## src/rtl/serial_pkg.sv

```systemverilog
// Shared serial-link constants: FSM state codes and line-level bit values.
// Used by sipo_rx (build option SIPO_RX_PARITY_EN) and the upstream piso.
package serial_pkg;

    typedef logic [1:0] state_t;

    localparam state_t ST_IDLE   = 2'd0;
    localparam state_t ST_DATA   = 2'd1;
    localparam state_t ST_PARITY = 2'd2;
    localparam state_t ST_STOP   = 2'd3;

    localparam logic LINE_IDLE = 1'b1;
    localparam logic START_BIT = 1'b0;
    localparam logic STOP_BIT  = 1'b1;

endpackage

```

## src/rtl/sipo_rx_hold.sv

```systemverilog
// One-word output holding register with valid/ready handshake.
// A commit into a full, unconsumed register is dropped and flagged as overrun.
module sipo_rx_hold #(
    parameter int WIDTH = 4
) (
    input  logic             clk,
    input  logic             rst,
    input  logic             i_commit,
    input  logic [WIDTH-1:0] i_data,
    input  logic             i_ready,
    output logic [WIDTH-1:0] o_data,
    output logic             o_valid,
    output logic             o_overrun
);

    logic [WIDTH-1:0] r_data;
    logic             r_valid;
    logic             r_overrun;

    always_ff @(posedge clk) begin
        if (rst) begin
            r_data    <= '0;
            r_valid   <= 1'b0;
            r_overrun <= 1'b0;
        end else begin
            r_overrun <= 1'b0;
            if (i_commit) begin
                // A word leaving this very cycle frees the slot for the new one.
                if (r_valid && !i_ready) begin
                    r_overrun <= 1'b1;
                end else begin
                    r_data  <= i_data;
                    r_valid <= 1'b1;
                end
            end else if (r_valid && i_ready) begin
                r_valid <= 1'b0;
            end
        end
    end

    assign o_data    = r_data;
    assign o_valid   = r_valid;
    assign o_overrun = r_overrun;

endmodule

```

## src/rtl/sipo_rx.sv

```systemverilog
// Serial frame receiver: start bit, WIDTH data bits MSB-first, optional parity, stop bit.
// Define SIPO_RX_PARITY_EN to expect an even-parity bit after the data bits.
module sipo_rx
    import serial_pkg::*;
#(
    parameter int WIDTH = 4,
    localparam int CNT_W = $clog2(WIDTH)
) (
    input  logic             clk,
    input  logic             rst,
    input  logic             si,
    input  logic             bit_en,
    output logic [WIDTH-1:0] dout,
    output logic             dout_valid,
    input  logic             dout_ready,
    output logic             frame_err,
    output logic             overrun,
    output logic             parity_err
);

    localparam logic [CNT_W-1:0] LAST = CNT_W'(WIDTH - 1);

    state_t           r_state;
    state_t           w_next;
    logic [CNT_W-1:0] r_cnt;
    logic [WIDTH-1:0] r_sr;
    logic             r_frame_err;
    logic             r_parity_err;
    logic             w_shift;
    logic             w_par_smp;
    logic             w_stop_smp;
    logic             w_commit;
    logic             w_par_bad;

    always_ff @(posedge clk) begin
        if (rst) begin
            r_state <= ST_IDLE;
        end else if (bit_en) begin
            r_state <= w_next;
        end
    end

    always_comb begin
        w_next = r_state;
        case (r_state)
            ST_IDLE: begin
                if (si == START_BIT) w_next = ST_DATA;
            end
            ST_DATA: begin
`ifdef SIPO_RX_PARITY_EN
                if (r_cnt == LAST) w_next = ST_PARITY;
`else
                if (r_cnt == LAST) w_next = ST_STOP;
`endif
            end
            ST_PARITY: w_next = ST_STOP;
            ST_STOP:   w_next = ST_IDLE;
            default:   w_next = ST_IDLE;
        endcase
    end

    always_comb begin
        w_shift    = bit_en && (r_state == ST_DATA);
        w_par_smp  = bit_en && (r_state == ST_PARITY);
        w_stop_smp = bit_en && (r_state == ST_STOP);
        w_commit   = w_stop_smp && (si == STOP_BIT) && !w_par_bad;
    end

    always_ff @(posedge clk) begin
        if (rst) begin
            r_cnt <= '0;
            r_sr  <= '0;
        end else if (w_shift) begin
            r_sr  <= {r_sr[WIDTH-2:0], si};
            r_cnt <= (r_cnt == LAST) ? '0 : r_cnt + 1'b1;
        end
    end

`ifdef SIPO_RX_PARITY_EN
    logic r_par_bad;

    always_ff @(posedge clk) begin
        if (rst) begin
            r_par_bad <= 1'b0;
        end else if (w_par_smp) begin
            r_par_bad <= (si != ^r_sr);
        end
    end

    assign w_par_bad = r_par_bad;
`else
    assign w_par_bad = 1'b0;
`endif

    // Stop-bit errors outrank parity; overrun only arises from a clean commit.
    always_ff @(posedge clk) begin
        if (rst) begin
            r_frame_err  <= 1'b0;
            r_parity_err <= 1'b0;
        end else begin
            r_frame_err  <= w_stop_smp && (si != STOP_BIT);
            r_parity_err <= w_stop_smp && (si == STOP_BIT) && w_par_bad;
        end
    end

    sipo_rx_hold #(
        .WIDTH(WIDTH)
    ) u_hold (
        .clk      (clk),
        .rst      (rst),
        .i_commit (w_commit),
        .i_data   (r_sr),
        .i_ready  (dout_ready),
        .o_data   (dout),
        .o_valid  (dout_valid),
        .o_overrun(overrun)
    );

    assign frame_err  = r_frame_err;
    assign parity_err = r_parity_err;

endmodule

```

## config.mk

```make
export PLATFORM = ihp-sg13g2
export DESIGN_NAME = sipo_rx
export DESIGN_NICKNAME = d
export VERILOG_FILES = /design/src/rtl/serial_pkg.sv /design/src/rtl/sipo_rx_hold.sv /design/src/rtl/sipo_rx.sv
export SDC_FILE = /design/constraint.sdc
export NUM_CORES = 1
export LEC_CHECK = 0
export BUFFER_PORTS_ARGS = -buffer_cell sg13g2_buf_2
export CORE_AREA = 18 18 81 84
export DETAILED_ROUTE_END_ITERATION = 6
export DIE_AREA = 0 0 99 102
export PLACE_DENSITY = 0.59
export SLEW_MARGIN = 20
export SYNTH_ARGS = -nofsm -noshare
export SYNTH_HDL_FRONTEND = slang
export SYNTH_SLANG_ARGS = --single-unit
```

## constraint.sdc

```tcl
create_clock -name clk -period 1.9 [get_ports clk]
set_clock_uncertainty 0.2 [all_clocks]
set_input_delay 0.38 -clock clk [delete_from_list [all_inputs] [get_ports clk]]
set_output_delay 0.38 -clock clk [all_outputs]
set_load 0.03 [all_outputs]
```

# --- Yosys cells after proc, flatten, opt, wreduce, memory -nomap -nowiden ---
# Index checks and enable logic that the tools add are counted.
word_totals:
  mem_bits_ro: 0
  ff_bits: 15
  mem_bits_rw: 0
  memories: 0
  output_inout_bits: 8
  latch_bits: 0
op_classes:
  shifts: 0
  n_eq_ne: 7
  addsub: 1
  bitwise: 3
  reduce_logical: 13
  order_cmp: 0
  n_mux: 8
  n_div: 0
  mul: 0
ops:
  columns: ["cell", "n"]
  rows:
  - ["2-bit one-hot mux with 4 select lines", 1]
  - ["2-bit equality test (second input constant)", 3]
  - ["1-bit logical AND", 6]
  - ["2-bit 2-to-1 mux", 3]
  - ["1-bit 2-to-1 mux", 4]
  - ["2-bit != test (second input constant)", 2]
  - ["2-bit AND reduction", 2]
  - ["1-bit inverter", 3]
  - ["3-bit AND reduction", 1]
  - ["2-bit by 1-bit adder with 2-bit output (second input constant)", 1]
  - ["2-bit by 1-bit equality test with 1-bit output (second input constant)", 1]
  - ["2-bit logical NOT", 1]
  - ["2-bit by 1-bit != test with 1-bit output (second input constant)", 1]
  - ["2-bit nonzero test", 1]
  - ["2-bit OR reduction", 1]
  - ["1-bit logical NOT", 1]

# --- Longest topological paths before layout ---
# Gate-level depths: netlist of the first run.
depth:
  depth_word: 5
  mapped_depth: 4
  mapped_depth_nobuf: 3

# --- Modules after synthesis ---
# From an unflattened synthesis of the first run, not the netlist that was laid out.
hier_totals:
  hier_cells: 66
  area_unflattened_um2: 1279.2
by_module_without_submodules:
  columns: ["module", "n_inst", "area_per_inst_um2", "seq_area_each_um2", "cells_per_inst"]
  rows:
  - ["sipo_rx", 1, 763.9, 440.9, 40]
  - ["sipo_rx_hold", 1, 515.3, 293.9, 26]

# --- Worst setup path after synthesis of the first run ---
# OpenSTA, ideal clock, no wires.
synth_timing:
  kind: "input-to-reg"
  startpoint: "input port bit_en"
  endpoint: "register u_hold.r_data[0], in the netlist u_hold.o_data[0]"
  slack_ns: 0.725
  t_arrival_ns: 0.853
  path_stages: 3
  setup_ns: 0.122
  n_path_buf: 0
  cell_sequence: "nand4_1 -> nor2b_2 -> mux2_1"
synth_between:
  elab_chain_cells: 3
synth_lines:
  columns: ["item", "line", "text"]
  rows:
  - ["from (decl)", "sipo_rx.sv:12", "input logic bit_en,"]
  - ["1-bit logical AND", "sipo_rx.sv:65", "w_stop_smp = bit_en && (r_state == ST_STOP);"]
  - ["1-bit logical AND", null, null]
  - ["2-bit AND reduction (no source line)", null, null]
  - ["to (signal assigned)", "sipo_rx_hold.sv:32", "r_data <= i_data;"]
  - ["to (decl)", "sipo_rx_hold.sv:16", "logic [WIDTH-1:0] r_data;"]
# No other way between the ends.
# A chain may end at the register's enable or synchronous reset.

# --- Worst setup path in the final report of the first run ---
layout_timing:
  startpoint: "input port bit_en"
  endpoint: "register r_cnt[1]"
layout_between:
  elab_chain_cells: 1
layout_lines:
  columns: ["item", "line", "text"]
  rows:
  - ["1-bit logical AND", "sipo_rx.sv:63", "w_shift = bit_en && (r_state == ST_DATA);"]
  - ["to (signal assigned)", "sipo_rx.sv:75", "r_cnt <= (r_cnt == LAST) ? '0 : r_cnt + 1'b1;"]
  - ["to (decl)", "sipo_rx.sv:25", "logic [CNT_W-1:0] r_cnt;"]
# No other way between the ends.

==> impl_metrics.tcl, run 1 <==
set metrics [dict create \
    result_of_the_run "completed" \
    achievable-frequency_mhz 846 \
    syn_avg_cell_area_um2 19.5 \
    pwr_density_cell_nw_per_um2 387 \
    multi_input_area_um2 454 \
    gp_routability_congestion 0.451 \
    max-cap-violations 0 \
    finalWorstPathRequiredPeriod_ns 1.18 \
    cts_hold_buffers 0 \
    synth.cell_area_um2 1250 \
    detail_route.first_pass.iterations 2 \
    fin_nets 99 \
    timing.critical_path.to_type "register" \
    via_per_inst 4.62 \
    cp.required_ns 1.76 \
    hp-class "reg -> reg" \
    path_max_fanout 8 \
    filler_cell_count 268 \
    top_usage_layer "Metal2" \
    timing_max_transition_violations_final 0 \
    grtUsagemetal3_pct 4.65 \
    tightest_slew_margin_relative_to_the_limit_pct 87.2 \
    critical_path_at_ns 1.04 \
    place_hpwl_um 1290 \
    postRouteWirelength_um 1670 \
    cts_sinks 15 \
    num_rows 17 \
    cts_inserted_buffers 5 \
    core_area_um2 4010 \
    die_w_um 99 \
    cts.clk_slew.worst_paths_ns 0.05 \
    clock_tree.htree_level_count 2 \
    finalHoldViolCount 0 \
    dp_slack_ns 0.531 \
    use_metal2_pct 6.39 \
    vdd_ir_drop_max_uv 1510 \
    grt_start_max_net_pins 9 \
    flops_latches_synth 15 \
    routed_wire_length_per_instance_um 17.9 \
    grt_setup_unrepaired "false" \
    area.sequential_um2 735 \
    clock-root-buffer "buf_2" \
    finalSetupViolCount 0 \
    synth.lib_cells_used.distinct 22 \
    die_area_um2 10100 \
    cts-root-to-sink-buffers 2 \
    number_of_antenna_violations_at_the_first_check_in_global_routing 0 \
    design.portCount 13 \
    worst_setup_path_start_kind "input port" \
    initial_utilization_pct 31.2 \
    seq_area_frac_synth_pct 58.8 \
    synth_warnings 1 \
    fanout_violations 0 \
    post_route_cells_drive_above_1_share_pct 18.3 \
    die_h_um 102 \
    finalWorstSetupSlack_ns 0.718 \
    diodes 0 \
    postCtsSetupBuffers 0 \
    final_min_period_over_clock_period_pct 62.2 \
    area_growth_syn_to_layout_pct 18.9 \
    setup_tns_ns 0 \
    worstSkewPairLatency_ns 0.18 \
    nWellTaps 0 \
    grt_pass1_wl_um 2770 \
    drt_iter0_drc 32 \
    netlist_instances 64 \
    grt_pass1_vias 468 \
    route.detailed.drc 0 \
    buffer_ports.inserted 11 \
    route.antenna.remaining_nets 0 \
    grt.metal4_usage_pct 0 \
    criticalPathCategory "in -> reg" \
    grt_remaining_overflow 0 \
    static-leakage-power_nw 161 \
    cts_resized 0 \
    cts_tree "done" \
    global_route.usage.total_pct 2.72 \
    dr_total_vias 430 \
    worst_slew_pin_slew_ns 0.320 \
]
==> flip-flops by register name, indices dropped and copies added, names as in the netlist <==
signal and cells:
frame_err 1, u_hold.o_overrun 1, r_sr 4, r_state 2
r_cnt 2, u_hold.o_valid 1, u_hold.o_data 4
==> Yosys cell counts, drive strengths merged <==
master	n	area [um^2]
tiehi	1	7.26
a221oi	1	14.5
nand3b	1	12.7
nor3	2	18.1
o21ai	2	18.1
nor2	2	14.5
or3	1	12.7
nand2b	1	9.07
xnor2	1	14.5
nand2	2	14.5
a21oi	3	27.2
nand4	2	21.8
dfrbpq	15	735
mux2	8	145
and2	1	9.07
inv	3	16.3
or2	1	9.07
buf	4	30.8
tielo	1	7.26
nor2b	12	112
==> where the power goes <==
group	switching (W)	internal, W	total [W]
registers	0.00000185	0.000430	0.000432
clock network	0.0000700	0.0000535	0.000124
logic	0.0000131	0.00000716	0.0000202
==> per-layer routing <==
| layer | up-vias | routed length (um) |
|---|---|---|
| Metal5 | - | 0 |
| Metal4 | 0 | 0 |
| Metal3 | 0 | 781 |
| Metal2 | 165 | 887 |
| Metal1 | 265 | - |
==> kinds of logic after synthesis <==
logic type | share of synthesized area (%)
buf+inv | 3.77
simple gates | 18.7
other cells | 1.16
xor+xnor | 1.16
compound gates | 4.79
flops | 58.8
mux | 11.6
==> placed cells by master (no fill, tap or decap) <==
cell type   n
buf_2      16
dfrbpq_1   15
tiehi      15
nor2b_1    11
mux2_1      8
inv_1       4
a21oi_1     3
nand4_1     2
o21ai_1     2
nand2_1     2
nor3_1      2
nor2_1      2
buf_1       2
nand2b_1    1
nor2b_2     1
nand3b_1    1
or3_1       1
and2_1      1
xnor2_1     1
or2_1       1
a221oi_1    1
tielo       1
==> worst max-delay path, cell delays in order <==
cell and delay (ns):
buf_2 0.07, nand3b_1 0.29, or3_1 0.21, a21oi_1 0.08
==> per-stage QoR <==
step	area [um^2]	cells	power, W	util, %	hold slack, ns
4_1_cts	1490	93	0.000581	37.1	0.116
3_3_place_gp	1440	87	0.000457	35.8	0.105
2_1_floorplan	1350	78	0.000453	-	0.0854
5_1_grt	1490	93	0.000596	37.1	0.115
6_report	1490	93	0.000576	37.1	0.109
3_5_place_dp	1440	87	0.000458	35.8	0.102
==> area by class of cell <==
type / count / share of cell area (%)
clock buffers: 5 / 3.05
clock inverters: 1 / 0.366
multi-input cells: 40 / 30.5
tie cells: 16 / 7.81
flip-flops and latches: 15 / 49.5
inverters: 3 / 1.10
repair buffers: 13 / 7.69
==> worst paths after layout <==
| kind | start | end | slack (ns) | cells after the start |
|---|---|---|---|---|
| worst max-delay path | bit_en | r_cnt[1]$_SDFFE_PP0P_ | 0.72 | 4 |
| worst min-delay path | u_hold.o_valid$_SDFFE_PP0P_ | u_hold.o_overrun$_SDFF_PP0_ | 0.11 | 2 |
| worst min register to register | u_hold.o_valid$_SDFFE_PP0P_ | u_hold.o_overrun$_SDFF_PP0_ | 0.11 | 2 |
| worst max register to register | r_state[1]$_SDFFE_PP0P_ | r_cnt[1]$_SDFFE_PP0P_ | 0.73 | 3 |
Power figures use the tool's default switching activity.
==> run 2, diff against run 1 <==
- clock period: 1.9 -> 1.1 ns (I/O delays scaled with it)
==> run 2 against run 1 <==
Against the previous run:
- critical path depth is 1 lower
- clock-buffer cell count stayed put
- sequential cell count stayed put
- sequential power is 73% higher
- critical endpoint is now u_hold.o_data[2]$_SDFFE_PP0P_
==> impl_metrics.tcl, run 2 (synthesis gave the netlist of run 1 again) <==
set metrics [dict create \
    result_of_the_run "completed" \
    finalHoldViolCount 0 \
    gp_routability_congestion 0.451 \
    worstSkewPairLatency_ns 0.18 \
    cts.clk_slew.worst_paths_ns 0.06 \
    mostFrequentLayoutCell "buf_2" \
    cts-root-to-sink-buffers 2 \
    postCtsSetupBuffers 0 \
    cp.required_ns 0.96 \
    detail_route.first_pass.iterations 4 \
    final_min_period_over_clock_period_pct 93.8 \
    max-cap-violations 0 \
    cts_tree "done" \
    route.detailed.drc 0 \
    most_used_cells_in_the_layout_excluding_fill_and_tap_cells "16 x buf_2, 15 x tiehi, 13 x dfrbpq_1, 11 x nor2b_1, 8 x mux2_1" \
    grt_remaining_overflow 0 \
    routed_wire_length_per_instance_um 17.8 \
    grt_pass1_wl_um 3010 \
    tightest_slew_margin_relative_to_the_limit_pct 94.4 \
    dr_total_vias 472 \
    timing_max_transition_violations_final 0 \
    pwr_density_cell_nw_per_um2 647 \
    grt_setup_unrepaired "false" \
    path_delay_family "simple AND/OR/NAND/NOR gates" \
    fin_hold_ws_ns 0.0381 \
    metal2Wirelength_um 901 \
    worst_slew_pin_slew_ns 0.140 \
    critical-path-slowest-cell "dfrbpq_2" \
    number_of_antenna_violations_at_the_first_check_in_global_routing 0 \
    timing.critical_path.to_type "register" \
    die_h_um 102 \
    drt_iter0_drc 19 \
    timing.critical_path.slowest_cell_delay_ns 0.22 \
    area_growth_syn_to_layout_pct 23.9 \
    grt_start_max_net_pins 9 \
    cts_hold_buffers 0 \
    critPathBufInv 0 \
    sequence_of_cells_on_the_critical_path "nand4_1 > nor2b_2 > mux2_1" \
    num_rows 17 \
    via_per_inst 4.77 \
    clock_tree.htree_level_count 2 \
    place_hpwl_um 1320 \
    initial_utilization_pct 31.2 \
    design.portCount 13 \
    achievable-frequency_mhz 969 \
    clock-root-buffer "buf_2" \
    route.antenna.remaining_nets 0 \
    fanout_violations 0 \
    fin_nets 105 \
    worst_setup_path_start_kind "register" \
    path_max_fanout 5 \
    global_route.usage.total_pct 2.90 \
    vdd_ir_drop_max_uv 1570 \
    finalWorstPathRequiredPeriod_ns 1.03 \
    metal4WireLength_um 26 \
    hp-class "in -> reg" \
    die_area_um2 10100 \
    routed-wl-metal3_um 832 \
    cts_inserted_buffers 5 \
    core_area_um2 4010 \
    buffer_ports.inserted 11 \
    finalSetupViolCount 0 \
    nWellTaps 0 \
    total_power_w 0.00100 \
    die_w_um 99 \
    criticalPathCategory "reg -> reg" \
    grt_pass1_vias 517 \
    diodes 0 \
    postRouteWirelength_um 1760 \
    critical_path_at_ns 0.89 \
    cts_sinks 15 \
    post_route_cells_drive_above_1_share_pct 20.2 \
    static-leakage-power_nw 161 \
    utilization_pct 38.6 \
]
-- run 2: cell types whose count changed in the layout (fill, tap and decap cells not counted) --
| cell | previous run | this run |
|---|---|---|
| dfrbpq_1 | 15 | 13 |
| buf_1 | 2 | 7 |
| dfrbpq_2 | 0 | 2 |
| buf_8 | 0 | 1 |
-- run 2: layout make-up --
class,count,area [um^2]
Fill cell,254,2460
Sequential cell,15,738
Multi-Input combinational cell,40,454
Timing Repair Buffer,19,174
Tie cell,16,116
Clock buffer,5,45.4
Inverter,3,16.3
Clock inverter,1,5.44
-- run 2: metrics by stage --
step	setup WS (ns)	setup TNS (ns)	cells	cell area [um^2]
after CTS	0.0333	0	99	1550
after global routing	0.00337	0	99	1550
after global placement	-0.00211	-0.00627	93	1500
after floorplan	0.0819	0	78	1350
final	0.0681	0	99	1550
after detailed placement	-0.0248	-0.0855	93	1500
-- run 2: worst reg2reg max path, stage by stage (launching register included) --
cell and delay (ns):
dfrbpq_2 0.22, nand4_1 0.15, nor2b_2 0.14, mux2_1 0.19
-- run 2: power breakdown --
| part | internal, W | switching, W | total, W |
|---|---|---|---|
| Clock | 0.0000925 | 0.000122 | 0.000215 |
| Combinational | 0.0000168 | 0.0000243 | 0.0000411 |
| Sequential | 0.000743 | 0.00000326 | 0.000747 |
-- run 2: what timing repair did --
action                                 in CTS  in global routing
setup endpoints to repair                   0                  7
gates resized for setup                     0                  2
endpoints found under the hold margin       0                  0
-- run 2: worst paths after layout --
check                              startpoint  slack [ns]                       endpoint  cells after the start
hold reg to reg   u_hold.o_valid$_SDFFE_PP0P_        0.12    u_hold.o_overrun$_SDFF_PP0_                      2
setup / recovery      r_state[0]$_SDFFE_PP0P_        0.07  u_hold.o_data[2]$_SDFFE_PP0P_                      3
setup reg to reg      r_state[0]$_SDFFE_PP0P_        0.07  u_hold.o_data[2]$_SDFFE_PP0P_                      3
hold / removal                             si        0.04           frame_err$_SDFF_PP0_                      3
-- run 2: routing by layer --
metal	vias up	share of wire [%]	track usage, %
Metal1	275	-	-
Metal2	195	51	7.15
Metal3	2	47	4.68
Metal4	0	1.5	0
Metal5	-	0	0
==> run 3, diff against run 2 <==
- RECOVER_POWER: default -> 25
==> run 3 against run 2 <==
Against the previous run:
- critical path type unchanged
- setup slack unchanged
- global-route usage unchanged
- register-to-register slack about the same
- wire length decreased by 0.17%
- hold slack about the same
- sequential cell count unchanged
- sequential share of layout area increased by 0.056 points
- die area unchanged
- total power unchanged
==> impl_metrics.tcl, run 3 (synthesis gave the netlist of run 1 again) <==
set metrics [dict create \
    design_area_um2 1550 \
    worst_slew_pin_slew_ns 0.140 \
    grt_remaining_overflow 0 \
    path_max_fanout 5 \
    achievable-frequency_mhz 969 \
    num_rows 17 \
    route.detailed.drc 0 \
    utilization_pct 38.6 \
    timing.critical_path.to_type "register" \
    filler_cell_count 255 \
    die_area_um2 10100 \
    cts.clk_slew.worst_paths_ns 0.06 \
    initial_utilization_pct 31.2 \
    final_min_period_over_clock_period_pct 93.8 \
    critical_path_at_ns 0.89 \
    die_w_um 99 \
    global_route.usage.total_pct 2.90 \
    drt_iter0_drc 19 \
    fin_hold_ws_ns 0.0381 \
    cts-root-to-sink-buffers 2 \
    diodes 0 \
    gp_routability_congestion 0.451 \
    finalSetupViolCount 0 \
    area.sequential_um2 738 \
    timing_max_transition_violations_final 0 \
    via_per_inst 4.77 \
    grt_setup_unrepaired "false" \
    core_area_um2 4010 \
    routed-wl-metal3_um 832 \
    cts_sinks 15 \
    finalWorstPathRequiredPeriod_ns 1.03 \
    cts_inserted_buffers 5 \
    post-place-cells 93 \
    result_of_the_run "completed" \
    most_used_cells_in_the_layout_excluding_fill_and_tap_cells "15 x buf_2, 15 x tiehi, 13 x dfrbpq_1, 11 x nor2b_1" \
    ff2ff_path_depth 3 \
    fanout_violations 0 \
    critPathLaunch "r_state[0]$_SDFFE_PP0P_" \
    metal4WireLength_um 26 \
    worstSkewPairLatency_ns 0.18 \
    routed_wire_length_per_instance_um 17.7 \
    worst-r2r-setup-slack_ns 0.07 \
    multi_input_area_um2 454 \
    clock-root-buffer "buf_2" \
    detail_route.first_pass.iterations 4 \
    grt_pass1_vias 517 \
    area_growth_syn_to_layout_pct 23.8 \
    finalHoldViolCount 0 \
    die_h_um 102 \
    endpoint "u_hold.o_data[2]$_SDFFE_PP0P_" \
    hp-class "in -> reg" \
    total_power_w 0.00100 \
    worst_setup_path_start_kind "register" \
    place_hpwl_um 1320 \
    number_of_antenna_violations_at_the_first_check_in_global_routing 0 \
    max-cap-violations 0 \
    vdd_ir_drop_max_uv 1600 \
    metal2Wirelength_um 898 \
    criticalPathCategory "reg -> reg" \
    post_route_cells_drive_above_1_share_pct 19.2 \
    route.antenna.remaining_nets 0 \
    cts_tree "done" \
    tightest_slew_margin_relative_to_the_limit_pct 94.4 \
    grt_pass1_wl_um 3010 \
    detailed_place.area_um2 1500 \
    cp.required_ns 0.96 \
    final_cells 99 \
    timing.rr.start "r_state[0]$_SDFFE_PP0P_" \
    dr_total_vias 472 \
    design.portCount 13 \
    grt_start_max_net_pins 9 \
    clock_tree.htree_level_count 2 \
    nWellTaps 0 \
    postRouteWirelength_um 1760 \
    cts_hold_buffers 0 \
    worstReg2RegEnd "u_hold.o_data[2]$_SDFFE_PP0P_" \
    fin_nets 105 \
    static-leakage-power_nw 160 \
    pwr_density_cell_nw_per_um2 648 \
    buffer_ports.inserted 11 \
]
## run 3: layout make-up
cell class / count / share of cell area (%)
Tie cell: 16 / 7.50
Timing Repair Buffer: 19 / 11.1
Inverter: 3 / 1.06
Sequential cell: 15 / 47.7
Clock inverter: 1 / 0.352
Clock buffer: 5 / 2.93
Multi-Input combinational cell: 40 / 29.3
## run 3: how the worst min path moves through the flow
stage                                      startpoint                          end  slack [ns]  depth (start not counted)
after floorplan                                    si         frame_err$_SDFF_PP0_        0.08                          1
after global placement           r_sr[0]$_SDFFE_PP0P_         r_sr[0]$_SDFFE_PP0P_        0.10                          2
after global routing                               si         frame_err$_SDFF_PP0_        0.02                          3
final                                              si         frame_err$_SDFF_PP0_        0.04                          3
after detailed placement  u_hold.o_valid$_SDFFE_PP0P_  u_hold.o_overrun$_SDFF_PP0_        0.10                          2
after CTS                                          si         frame_err$_SDFF_PP0_        0.02                          3
## run 3: report_power, final
part	total, W	internal (W)	switching, W
combinational	0.0000411	0.0000168	0.0000243
sequential	0.000747	0.000743	0.00000326
clock	0.000215	0.0000925	0.000122
total	0.00100	0.000853	0.000150
## run 3: repair_timing
item / CTS / global route
setup endpoints to repair: 0 / 7
setup buffers: 0 / 0
gates resized for setup: 0 / 2
## run 3: metrics by stage
step	setup TNS [ns]	setup slack (ns)
4_1_cts	0	0.0333
2_1_floorplan	0	0.0819
5_1_grt	0	0.00337
3_5_place_dp	-0.0855	-0.0248
6_report	0	0.0681
3_3_place_gp	-0.00627	-0.00211
## run 3: critical path: stages (launching register included)
cell and delay, ns:
dfrbpq_2 0.22, nand4_1 0.15, nor2b_2 0.14, mux2_1 0.19
## run 3: per-layer routing
layer	GRT usage (%)	part of all wire, %
Metal5	0	0
Metal4	0	1.5
Metal3	4.68	47
Metal2	7.15	51
